### config.mk
export PLATFORM = ihp-sg13g2
export DESIGN_NAME = mem_arbiter
export DESIGN_NICKNAME = d
export VERILOG_FILES = /design/src/rtl/mem_defs.sv /design/src/rtl/burst_ctr.sv /design/src/rtl/mem_arbiter.sv
export SDC_FILE = /design/constraint.sdc
export NUM_CORES = 1
export LEC_CHECK = 0
export BUFFER_PORTS_ARGS = -buffer_cell sg13g2_buf_2
export CAP_MARGIN = 20
export CORE_MARGIN = 20
export CORE_UTILIZATION = 46
export DETAILED_ROUTE_END_ITERATION = 12
export PLACE_DENSITY = 0.93
export SLEW_MARGIN = 20
export SYNTH_ARGS = -nofsm -noshare
export SYNTH_HDL_FRONTEND = slang
export SYNTH_SLANG_ARGS = --single-unit
### constraint.sdc
create_clock -name clk -period 1.5 [get_ports clk]
set_clock_uncertainty 0.15 [all_clocks]
set_input_delay 0.15 -clock clk [delete_from_list [all_inputs] [get_ports clk]]
set_output_delay 0.15 -clock clk [all_outputs]
set_load 0.01 [all_outputs]
### src/rtl/mem_defs.sv
// Shared definitions for the memory-port arbiter: write codes and FSM states.
package mem_defs;

  localparam logic [1:0] MW_NONE = 2'd0;
  localparam logic [1:0] MW_WORD = 2'd1;
  localparam logic [1:0] MW_DMA  = 2'd2;
  localparam logic [1:0] MW_BYTE = 2'd3;

  typedef enum logic [1:0] {
    IDLE  = 2'd0,
    BURST = 2'd1,
    DONE  = 2'd2
  } arb_state_t;

endpackage

### src/rtl/burst_ctr.sv
// Burst address/length tracker: loads a start command, advances one word per step.
module burst_ctr #(
  parameter int ADDR_W = 32,
  parameter int LEN_W  = 8
) (
  input  logic              clk,
  input  logic              rst,
  input  logic              load,
  input  logic              step,
  input  logic [ADDR_W-1:0] load_addr,
  input  logic [LEN_W-1:0]  load_len,
  output logic [ADDR_W-1:0] cur_addr,
  output logic              last
);

  logic [LEN_W-1:0] remaining;

  // Load takes priority; each step moves to the next word, address wraps silently.
  always_ff @(posedge clk or negedge rst) begin
    if (!rst) begin
      cur_addr  <= '0;
      remaining <= '0;
    end else if (load) begin
      cur_addr  <= load_addr;
      remaining <= load_len;
    end else if (step) begin
      cur_addr  <= cur_addr + ADDR_W'(4);
      remaining <= remaining - LEN_W'(1);
    end
  end

  assign last = (remaining == LEN_W'(1));

endmodule

### src/rtl/mem_arbiter.sv
// Cycle-stealing memory arbiter: CPU always wins, DMA bursts use idle CPU cycles.
//
// state | meaning
// IDLE  | no burst; waiting for dma_start
// BURST | words outstanding; granted whenever the CPU is idle
// DONE  | one-cycle completion pulse, then back to IDLE
module mem_arbiter
  import mem_defs::*;
#(
  parameter int ADDR_W = 32,
  parameter int DATA_W = 32,
  parameter int LEN_W  = 8
) (
  input  logic              clk,
  input  logic              rst,
  input  logic              cpu_read,
  input  logic [1:0]        cpu_write,
  input  logic [ADDR_W-1:0] cpu_addr,
  input  logic [DATA_W-1:0] cpu_wdata,
  output logic [DATA_W-1:0] cpu_rdata,
  input  logic              dma_start,
  input  logic              dma_we,
  input  logic [ADDR_W-1:0] dma_addr,
  input  logic [LEN_W-1:0]  dma_len,
  output logic              dma_busy,
  output logic              dma_gnt,
  input  logic [DATA_W-1:0] dma_wdata,
  output logic              dma_rvalid,
  output logic [DATA_W-1:0] dma_rdata,
  output logic              dma_done,
  output logic              mem_read,
  output logic [1:0]        mem_write,
  output logic [ADDR_W-1:0] mem_addr,
  output logic [DATA_W-1:0] mem_wdata,
  input  logic [DATA_W-1:0] mem_rdata
);

  arb_state_t        state, state_nxt;
  logic              cpu_act;
  logic              dir;
  logic              load, step, last;
  logic [ADDR_W-1:0] cur_addr;

  assign cpu_act   = cpu_read | (cpu_write != MW_NONE);
  assign cpu_rdata = mem_rdata;
  assign dma_busy  = (state != IDLE);
  assign dma_done  = (state == DONE);

  burst_ctr #(.ADDR_W(ADDR_W), .LEN_W(LEN_W)) u_ctr (
    .clk       (clk),
    .rst       (rst),
    .load      (load),
    .step      (step),
    .load_addr (dma_addr),
    .load_len  (dma_len),
    .cur_addr  (cur_addr),
    .last      (last)
  );

  // State register.
  always_ff @(posedge clk or negedge rst) begin
    if (!rst) state <= IDLE;
    else      state <= state_nxt;
  end

  // Burst direction latched with the start command.
  always_ff @(posedge clk or negedge rst) begin
    if (!rst)      dir <= 1'b0;
    else if (load) dir <= dma_we;
  end

  // Read capture: data registered on a granted read, strobe follows one cycle later.
  always_ff @(posedge clk or negedge rst) begin
    if (!rst) begin
      dma_rvalid <= 1'b0;
      dma_rdata  <= '0;
    end else begin
      dma_rvalid <= dma_gnt & ~dir;
      if (dma_gnt && !dir) dma_rdata <= mem_rdata;
    end
  end

  // Next state, grant and memory-port mux; the CPU owns the port whenever active.
  always_comb begin
    state_nxt = state;
    load      = 1'b0;
    step      = 1'b0;
    dma_gnt   = 1'b0;
    mem_read  = 1'b0;
    mem_write = MW_NONE;
    mem_addr  = '0;
    mem_wdata = '0;

    case (state)
      IDLE: begin
        if (dma_start) begin
          if (dma_len != '0) begin
            load      = 1'b1;
            state_nxt = BURST;
          end else begin
            state_nxt = DONE;
          end
        end
      end
      BURST: begin
        if (!cpu_act) begin
          dma_gnt = 1'b1;
          step    = 1'b1;
          if (last) state_nxt = DONE;
        end
      end
      DONE:    state_nxt = IDLE;
      default: state_nxt = IDLE;
    endcase

    if (cpu_act) begin
      mem_read  = cpu_read;
      mem_write = cpu_write;
      mem_addr  = cpu_addr;
      mem_wdata = cpu_wdata;
    end else if (dma_gnt) begin
      mem_addr = cur_addr;
      if (dir) begin
        mem_write = MW_DMA;
        mem_wdata = dma_wdata;
      end else begin
        mem_read = 1'b1;
      end
    end
  end

endmodule

==> metrics.yaml, run 1 <==
ys_top_cells_by_area: "dfrbpq_1, mux2_1, a22oi_1"
routed_wl_um: 30760
die_h_um: 175.5
worstSetupEndpointType: "output pin"
ys_seq_elements: 76
critical_path_depth: 8
drcViolationCount: 0
clk_latency_ps: 330
dp_hpwl_um: 22730
switchingPower_mw: 2.357
yosys.area.top_type: "dfrbpq_1"
swShare_pct: 27.07
p_clk_share_pct: 15.3
portBuffers: 309
htreeDepth: 4
powerDensity_nw_per_um2: 644.6
cp_top_family: "buffers and inverters"
drive_gt1_share_pct: 38.37
ys_types: 29
critPathRequiredTime_ps: 1200
cts_tree: "built"
tns_ps: -1463
combPwrFrac_pct: 32.3
fin_crit_sh_pct: 105.1
syn_area_um2: 8451
start_util_pct: 47.19
grt_usage_pct: 12.90
die_w_um: 175.5
synth_nets: 741
path_buf_inv: 4
highest_layer: "Metal4"
worstSetupStartpointType: "register"
grt_pass1_vias: 5696
slowest_stage: "dfrbpq_2"
diodes: 0
drt-metal2-wl_um: 16700
ys_seq_area_share_pct: 44.06
holdWs_ps: 130.4
syn_inst: 566
gp_congestion: 0.5974
relSlewSlack_pct: 87.01
core-area_um2: 17910
route.metal4.wl_um: 2051
fin_ws_ps: -76.67
hold_path.class: "in2reg"
drv_slew: 0
syn_to_final_growth_pct: 59.81
cts_buffers: 17
antenna_found_initial: 0
ys.warnings.count: 1
worst_pin_slew_ps: 325.7
clock-sinks: 76
startpoint: "state[0]"
mostFrequentLayoutCells: "buf_2, dfrbpq_1, dlygate4sd3_1, inv_1, buf_1"
nets: 1179
hold_violations: 0
drv_cap: 0
r2r-end: "u_ctr.cur_addr[29]"
wl_per_cell_um: 30.58
endpoint: "mem_read"
outcome: "finished with violations"
wl_metal3_um: 12010
critPathMaxStageDelay_ps: 190
violations: "fanout limit, setup timing"
grt_pass1_wl_um: 44220
reg2reg_depth: 8
drv_fanout: 1
num_rows: 35
power_mw: 8.706
p_leak_nw: 415.9
final_common_cell: "buf_2"
crit_arrival_ps: 1280
rrSetupSlack_ps: 60
rsz0062_at_grt: "true"
path_cells: "nor2b_2 > nand2_2 > buf_1 > nor2_2 > buf_8 > buf_4 > or2_1 > buf_2"
internal_power_mw: 6.349
ios: 310
cts.clk_slew.worst_paths_ps: 30
grt_max_degree: 17
first_pass_iters: 5
path_class: "reg2out"
avgSynthCellArea_um2: 14.93
drt-initial-drc-count: 381
ant_nets: 0
peakVddDrop_mv: 5.585
clock.fmax_mhz: 634.2
clockBufferDepth: 2
num_vias: 5959
p_seq_share_pct: 52.3
grt_overflow: 0
layout_min_cycle_time_ps: 1577
root_buffer: "buf_4"
viasPerCell: 5.923
dieArea_um2: 30820
worstHoldPathCells: 5
synth_top_area_share_pct: 44.06
timing.rr.start: "u_ctr.cur_addr[2]"
path_max_fanout: 8
taps: 0
setup_viol_count_final: 48
layout make-up:
type | count | area, µm²
Inverter | 69 | 377.4
Clock inverter | 4 | 21.77
Clock buffer | 17 | 391.9
Timing Repair Buffer | 493 | 5222
Multi-Input combinational cell | 347 | 3769
Sequential cell | 76 | 3725
Fill cell | 715 | 4402
worst reg2reg max path, delay by kind of cell, from the launching register on:
family	cells	stage delay, ps
AND/OR/NAND/NOR	5	570
buffers and inverters	3	370
flip-flops	1	230
power groups by stage:
stage	combinational (mW)	sequential, mW	clock, mW
after floorplan	1.29	4.50	0
after global routing	3.02	4.63	1.42
after detailed placement	2.40	4.53	0
after CTS	2.65	4.53	1.35
final	2.82	4.56	1.33
after global placement	2.32	4.50	0
how the worst min path moves through the flow:
| stage | from | end | slack, ps |
|---|---|---|---|
| 6_report | cpu_read | u_ctr.remaining[5] | 130 |
| 3_5_place_dp | state[1] | state[1] | 150 |
| 3_3_place_gp | state[1] | state[1] | 140 |
| 2_1_floorplan | rst | dir | 100 |
| 5_1_grt | cpu_read | u_ctr.remaining[2] | 110 |
| 4_1_cts | cpu_read | u_ctr.remaining[2] | 90 |
cells in the mapped netlist:
master,number
dfrbpq_1,76
inv_1,69
buf_1,52
a22oi_1,50
nand3_1,50
nand2_1,45
o21ai_1,39
mux2_1,38
nand4_1,18
nor2_1,18
buf_2,16
a21oi_1,10
a21o_1,9
and2_1,9
nor3_1,8
or2_1,8
xor2_1,7
nand2b_1,6
xnor2_1,6
a221oi_1,5
buf_4,4
nor2b_1,4
or3_1,4
and3_1,3
and4_1,3
nor4_1,3
nor4_2,3
buf_8,2
nor3_2,1
cells by family (layout without fill, tap and decap cells):
family | count (synthesis) | count (layout) | share of synthesized area, %
XOR/XNOR | 13 | 13 | 2.233
AND/OR/NAND/NOR | 183 | 183 | 19.78
buffers and inverters | 143 | 583 | 11.87
multiplexers | 38 | 38 | 8.160
AO/OA/AOI/OAI | 113 | 113 | 13.89
flip-flops | 76 | 76 | 44.06
what timing repair did:
| action | 4_1_cts | 5_1_grt |
|---|---|---|
| endpoints found under the setup margin | 65 | 91 |
| hold buffers | 75 | 0 |
| setup buffers | 4 | 7 |
| hold endpoints to repair | 76 | 0 |
| gates resized for setup | 43 | 21 |
| pin swaps | 5 | 16 |
stage by stage:
step / worst slack, ps / utilization, % / std cells / instance area [µm²]
floorplan: 149.4 / - / 566 / 8451
global placement: 55.74 / 63.76 / 898 / 11420
detailed placement: -2.320 / 63.80 / 899 / 11430
CTS: -64.07 / 74.37 / 999 / 13320
global route: -143.6 / 75.42 / 1006 / 13510
finish: -76.67 / 75.42 / 1006 / 13510
flip-flops by register name, summed over array words and instances (netlist names):
signal           count
u_ctr.remaining      8
dma_rdata           32
u_ctr.cur_addr      32
dir                  1
state                2
dma_rvalid           1
routing by layer:
layer,vias to the layer above,track usage [%]
Metal4,0,0.5299
Metal2,2784,35.30
Metal5,-,0
Metal3,318,17.94
Metal1,2857,-
No activity file was read; power rests on OpenSTA's default activity.
==> run 2: changes to the inputs <==
--- a/config.mk
+++ b/config.mk
@@ -10,7 +10,7 @@
 export CORE_MARGIN = 20
 export CORE_UTILIZATION = 46
 export DETAILED_ROUTE_END_ITERATION = 12
-export PLACE_DENSITY = 0.93
+export PLACE_DENSITY = 0.92
 export SLEW_MARGIN = 20
 export SYNTH_ARGS = -nofsm -noshare
 export SYNTH_HDL_FRONTEND = slang
==> run 2 against run 1 <==
Against the previous run: the flow still finishes with violations (fanout limit, setup timing); fmax decreased by 1.2%; routed wire length increased by 3.5%; sequential cell count unchanged; cell count increased by 0.70%; worst hold slack got worse by 30 ps; register-to-register slack got worse by 50 ps; first-iteration DRC count increased by 11%; highest routed layer unchanged; sequential power about the same.
==> metrics.yaml, run 2 (synthesized netlist as in run 1, its figures left out) <==
outcome: "finished with violations"  # unchanged
violations: "fanout limit, setup timing"  # unchanged
grt_overflow: 0  # unchanged
routed_wl_um: 31830  # was 30760 µm
reg2reg_depth: 8  # unchanged
p_leak_nw: 418.1  # was 415.9 nW
ff_latch_area_um2: 3725  # unchanged
hold_end: "dma_rvalid"  # was u_ctr.remaining[5]
ant_nets: 0  # unchanged
peakVddDrop_mv: 12.58  # was 5.585 mV
grt_pass1_wl_um: 43710  # was 44220 µm
clk_latency_ps: 330  # about the same
drv_cap: 0  # unchanged
worst_pin_slew_ps: 232.4  # was 325.7 ps
worstSetupEndpointType: "output pin"  # unchanged
grt_pass1_vias: 5737  # was 5696
path_max_fanout: 8  # unchanged
viasPerCell: 6.076  # was 5.923
cts_buffers: 17  # unchanged
start_util_pct: 47.19  # unchanged
die_h_um: 175.5  # unchanged
cts_tree: "built"  # unchanged
ios: 310  # unchanged
dp_hpwl_um: 22610  # was 22730 µm
worstSetupStartpointType: "register"  # unchanged
timing.rr.start: "u_ctr.cur_addr[5]"  # was u_ctr.cur_addr[2]
powerDensity_nw_per_um2: 640.2  # was 644.6 nW/µm²
layout_min_cycle_time_ps: 1595  # was 1577 ps
wl_per_cell_um: 31.42  # was 30.58 µm
final_common_cell: "buf_2"  # unchanged
syn_to_final_growth_pct: 60.80  # was 59.81%
num_vias: 6155  # was 5959
num_rows: 35  # unchanged
crit_arrival_ps: 1300  # was 1280 ps
drv_slew: 0  # unchanged
relSlewSlack_pct: 90.73  # was 87.01%
nets: 1186  # was 1179
reg.largest.list: "dma_rdata x32, u_ctr.cur_addr x32, u_ctr.remaining x8"  # unchanged
rrSetupSlack_ps: 10  # was 60 ps
postPlaceCellArea_um2: 11420  # was 11430 µm²
slowest_stage: "dfrbpq_2"  # unchanged
fin_crit_sh_pct: 106.4  # was 105.1%
drv_fanout: 1  # unchanged
first_pass_iters: 7  # was 5
grt_max_degree: 17  # unchanged
clock.fmax_mhz: 626.8  # was 634.2 MHz
path_cells: "nor2b_2 > nand2_2 > buf_2 > buf_4 > buf_4 > o21ai_1 > buf_2"  # was nor2b_2 > nand2_2 > buf_1 > nor2_2 > buf_8 > buf_4 > or2_1 > buf_2
fin_ws_ps: -95.33  # was -76.67 ps
nFillCells: 685  # was 715
setup_viol_count_final: 49  # was 48
path_class: "reg2out"  # unchanged
critPathRequiredTime_ps: 1200  # about the same
htreeDepth: 4  # unchanged
core-area_um2: 17910  # unchanged
worstHoldStart: "cpu_read"  # unchanged
clock-sinks: 76  # unchanged
fin_cells: 1013  # was 1006
diodes: 0  # unchanged
critPathMaxStageDelay_ps: 190  # about the same
taps: 0  # unchanged
multi_input_comb_area_um2: 3778  # was 3769 µm²
gp_congestion: 0.6006  # was 0.5974
r2r-end: "u_ctr.cur_addr[27]"  # was u_ctr.cur_addr[29]
clockBufferDepth: 2  # unchanged
worstHoldPathCells: 6  # was 5
drcViolationCount: 0  # unchanged
hold_path.class: "in2reg"  # unchanged
cts.clk_slew.worst_paths_ps: 30  # about the same
grt_usage_pct: 12.80  # was 12.90%
antenna_found_initial: 0  # unchanged
portBuffers: 309  # unchanged
dp_cells: 893  # was 899
mostFrequentLayoutCells: "buf_2, buf_1, dfrbpq_1, dlygate4sd3_1, inv_1"  # was buf_2, dfrbpq_1, dlygate4sd3_1, inv_1, buf_1
hold_violations: 0  # unchanged
design_area_um2: 13590  # was 13510 µm²
rsz0062_at_grt: "true"  # unchanged
die_w_um: 175.5  # unchanged
drive_gt1_share_pct: 37.91  # was 38.37%
root_buffer: "buf_4"  # unchanged
dieArea_um2: 30820  # unchanged
drt-initial-drc-count: 422  # was 381
[run 2: cell types whose count changed in the layout (fill, tap and decap cells not counted), sizes merged]
cell / change
buf: +7
[run 2: how the worst max path moves through the flow]
stage                              end               from  cells after the start
finish                    mem_addr[15]           state[0]                      7
global route              mem_addr[15]           state[0]                      7
floorplan           u_ctr.cur_addr[31]  u_ctr.cur_addr[9]                      7
global placement          mem_addr[19]           state[0]                      7
CTS                      mem_wdata[29]           state[0]                      9
detailed placement   u_ctr.cur_addr[5]           state[0]                      8
[run 2: final cells by class]
type	count	share of cell area [%]
timing repair buffer	500	38.95
clock inverter	4	0.1602
clock buffer	17	2.884
sequential	76	27.41
multi-input combinational	347	27.80
inverter	69	2.804
[run 2: per-layer routing]
metal / wire length (µm) / track usage (%) / vias to the layer above
Metal1: - / - / 2872
Metal2: 17330 / 35.18 / 2886
Metal3: 11980 / 17.54 / 397
Metal4: 2524 / 0.7359 / 0
Metal5: 0 / 0 / -
[run 2: stage by stage]
step	power (mW)	util [%]	setup slack (ps)	TNS, ps	hold slack [ps]
floorplan	5.791	-	149.4	0	95.57
global placement	6.816	63.77	82.49	0	135.8
detailed placement	6.915	63.77	28.72	0	145.7
CTS	8.459	73.87	-72.53	-1956	60.07
global route	9.057	75.89	-192.3	-7872	74.62
finish	8.700	75.89	-95.33	-2739	100.5
[run 2: timing repair]
action / 4_1_cts / 5_1_grt
endpoints found under the hold margin: 75 / 0
gates resized for setup: 32 / 25
pin swaps: 4 / 16
setup endpoints to repair: 65 / 80
setup buffers: 5 / 22
hold buffers: 75 / 0
gates cloned: 0 / 0
[run 2: where the power goes]
part / total, mW / switching (mW) / internal, mW
logic: 2.79 / 1.38 / 1.41
registers: 4.55 / 0.481 / 4.07
clock network: 1.35 / 0.542 / 0.811
[run 2: critical path, delay by kind of cell, from the launching register on]
| family | cells | cell delay (ps) |
|---|---|---|
| buffers and inverters | 4 | 460 |
| AND/OR/NAND/NOR | 2 | 220 |
| flip-flops | 1 | 190 |
| AO/OA/AOI/OAI | 1 | 100 |
==> run 3: changes to the inputs <==
--- a/config.mk
+++ b/config.mk
@@ -10,6 +10,7 @@
 export CORE_MARGIN = 20
 export CORE_UTILIZATION = 46
 export DETAILED_ROUTE_END_ITERATION = 12
+export GPL_TIMING_DRIVEN = 0
 export PLACE_DENSITY = 0.92
 export SLEW_MARGIN = 20
 export SYNTH_ARGS = -nofsm -noshare
==> constraint.sdc (replaced) <==
create_clock -name clk -period 1.5 [get_ports clk]
set_clock_uncertainty 0.15 [all_clocks]
set_input_delay 0.3 -clock clk [delete_from_list [all_inputs] [get_ports clk]]
set_output_delay 0.3 -clock clk [all_outputs]
set_load 0.01 [all_outputs]
==> run 3 against run 2 <==
Against the previous run: the flow still finishes with violations (fanout limit, setup timing); sequential cell count unchanged; worst setup slack got worse by 230 ps; worst hold slack worse by 90 ps; register-to-register slack worse by 310 ps; die area stayed put; first-iteration DRC count up 19%; non-clock buffer count rose by 28; cell area grew 4.7%; sequential power up 0.9%; critical path type unchanged.
==> metrics.yaml, run 3 (synthesized netlist as in run 1, its figures left out) <==
worstSetupEndpointType: "output pin"  # unchanged
clock.fmax_mhz: 548.7  # was 626.8 MHz
taps: 0  # unchanged
antenna_found_initial: 0  # unchanged
hold_path.class: "in2reg"  # unchanged
portBuffers: 309  # unchanged
cts_tree: "built"  # unchanged
r2r-end: "u_ctr.cur_addr[30]"  # was u_ctr.cur_addr[27]
hold_end: "u_ctr.cur_addr[21]"  # was dma_rvalid
dp_hpwl_um: 23440  # was 22610 µm
reg2reg_depth: 11  # was 8
final_common_cell: "buf_2"  # unchanged
grt_usage_pct: 13.11  # was 12.80%
cts.clk_slew.worst_paths_ps: 30  # about the same
fin_cells: 1041  # was 1013
critPathMostFrequentCell: "buf_16"
drv_slew: 0  # unchanged
first_pass_iters: 5  # was 7
dp_cells: 920  # was 893
layout_min_cycle_time_ps: 1823  # was 1595 ps
rrSetupSlack_ps: -300  # was 10 ps
path_buf_inv: 6  # was 4
ios: 310  # unchanged
drive_gt1_share_pct: 42.46  # was 37.91%
clockBufferDepth: 2  # unchanged
power_mw: 9.382  # was 8.700 mW
path_class: "reg2out"  # unchanged
peakVddDrop_mv: 14.17  # was 12.58 mV
wl_per_cell_um: 32.96  # was 31.42 µm
die_w_um: 175.5  # unchanged
powerDensity_nw_per_um2: 659.2  # was 640.2 nW/µm²
grt_overflow: 0  # unchanged
worstHoldPathCells: 3  # was 6
clock-sinks: 76  # unchanged
worstSetupStartpointType: "register"  # unchanged
p_leak_nw: 389.0  # was 418.1 nW
slowest_stage: "dfrbpq_2"  # unchanged
drt-initial-drc-count: 501  # was 422
critPathRequiredTime_ps: 1050  # was 1200 ps
fin_ws_ps: -322.5  # was -95.33 ps
outcome: "finished with violations"  # unchanged
die_h_um: 175.5  # unchanged
drcViolationCount: 0  # unchanged
core-area_um2: 17910  # unchanged
num_vias: 6415  # was 6155
root_buffer: "buf_4"  # unchanged
worst_pin_slew_ps: 294.3  # was 232.4 ps
grt_pass1_wl_um: 44810  # was 43710 µm
path_cells: "nor2b_2 > buf_1 > buf_8 > buf_16 > buf_16 > buf_16 > nand3_1 > o21ai_1 > buf_2"  # was nor2b_2 > nand2_2 > buf_2 > buf_4 > buf_4 > o21ai_1 > buf_2
setup_viol_count_final: 94  # was 49
crit_arrival_ps: 1370  # was 1300 ps
num_rows: 35  # unchanged
nets: 1214  # was 1186
critPathMaxStageDelay_ps: 200  # was 190 ps
mostFrequentLayoutCells: "buf_2, buf_1, inv_1, dfrbpq_1"  # was buf_2, buf_1, dfrbpq_1, dlygate4sd3_1, inv_1
drv_cap: 0  # unchanged
clk_latency_ps: 330  # about the same
fin_util_pct: 79.47  # was 75.89%
path_max_fanout: 8  # unchanged
htreeDepth: 4  # unchanged
gp_congestion: 0.6574  # was 0.6006
drv_fanout: 1  # unchanged
ant_nets: 0  # unchanged
dieArea_um2: 30820  # unchanged
relSlewSlack_pct: 88.26  # was 90.73%
rsz0062_at_grt: "true"  # unchanged
violations: "fanout limit, setup timing"  # unchanged
grt_max_degree: 17  # unchanged
diodes: 0  # unchanged
fin_crit_sh_pct: 121.5  # was 106.4%
viasPerCell: 6.162  # was 6.076
syn_to_final_growth_pct: 68.40  # was 60.80%
grt_pass1_vias: 5780  # was 5737
cts_buffers: 17  # unchanged
start_util_pct: 47.19  # unchanged
worstHoldStart: "dma_addr[21]"  # was cpu_read
tns_ps: -20000  # was -2739 ps
timing.rr.start: "state[0]"  # was u_ctr.cur_addr[5]
reg.largest.list: "dma_rdata x32, u_ctr.cur_addr x32, u_ctr.remaining x8"  # unchanged
routed_wl_um: 34320  # was 31830 µm
hold_violations: 0  # unchanged
cp_top_family: "buffers and inverters"  # unchanged
[run 3: worst max-delay path by stage]
stage	start	endpoint	slack, ps	cells past startpoint
2_1_floorplan	cpu_read	mem_wdata[12]	-20	8
3_3_place_gp	cpu_read	mem_wdata[13]	-470	10
3_5_place_dp	cpu_read	mem_read	-740	11
5_1_grt	state[0]	mem_addr[14]	-380	9
4_1_cts	state[0]	mem_read	-290	10
6_report	state[0]	mem_addr[14]	-320	9
[run 3: final cells by class]
type / count / area, µm²
buffer: 68 / 881.8
clock buffer: 17 / 391.9
clock inverter: 4 / 21.77
fill: 667 / 3676
inverter: 69 / 381.0
multi-input combinational: 347 / 3810
sequential: 76 / 3743
timing repair buffer: 460 / 5002
[run 3: metal layers]
metal / up-vias / track usage [%] / routed length (µm)
Metal1: 2937 / - / -
Metal2: 2943 / 32.69 / 15940
Metal3: 509 / 20.46 / 14510
Metal4: 26 / 0.8243 / 3749
Metal5: - / 0 / 116
[run 3: repair_timing]
| action | 4_1_cts | 5_1_grt |
|---|---|---|
| setup buffers | 54 | 32 |
| hold endpoints to repair | 13 | 10 |
| setup endpoints to repair | 131 | 126 |
| pin swaps | 59 | 21 |
| hold buffers | 13 | 10 |
| gates resized for setup | 134 | 53 |
[run 3: report_power, final]
part	total [mW]	switching, mW	internal, mW
clock	1.38	0.572	0.811
combinational	3.41	1.60	1.81
sequential	4.59	0.495	4.10
total	9.38	2.66	6.72
[run 3: tightest hold or removal path, cell delays in order]
cell	delay (ps)
buf_2	60
nand2_1	30
nand3_1	60
[run 3: per-stage QoR]
stage	hold WS (ps)	area (µm²)	setup WS [ps]
2_1_floorplan	116.9	8477	-16.71
3_3_place_gp	137.5	11280	-469.9
3_5_place_dp	145.9	11610	-737.6
4_1_cts	0.2084	13650	-290.5
5_1_grt	-0.7238	14230	-376.5
6_report	10.40	14230	-322.5
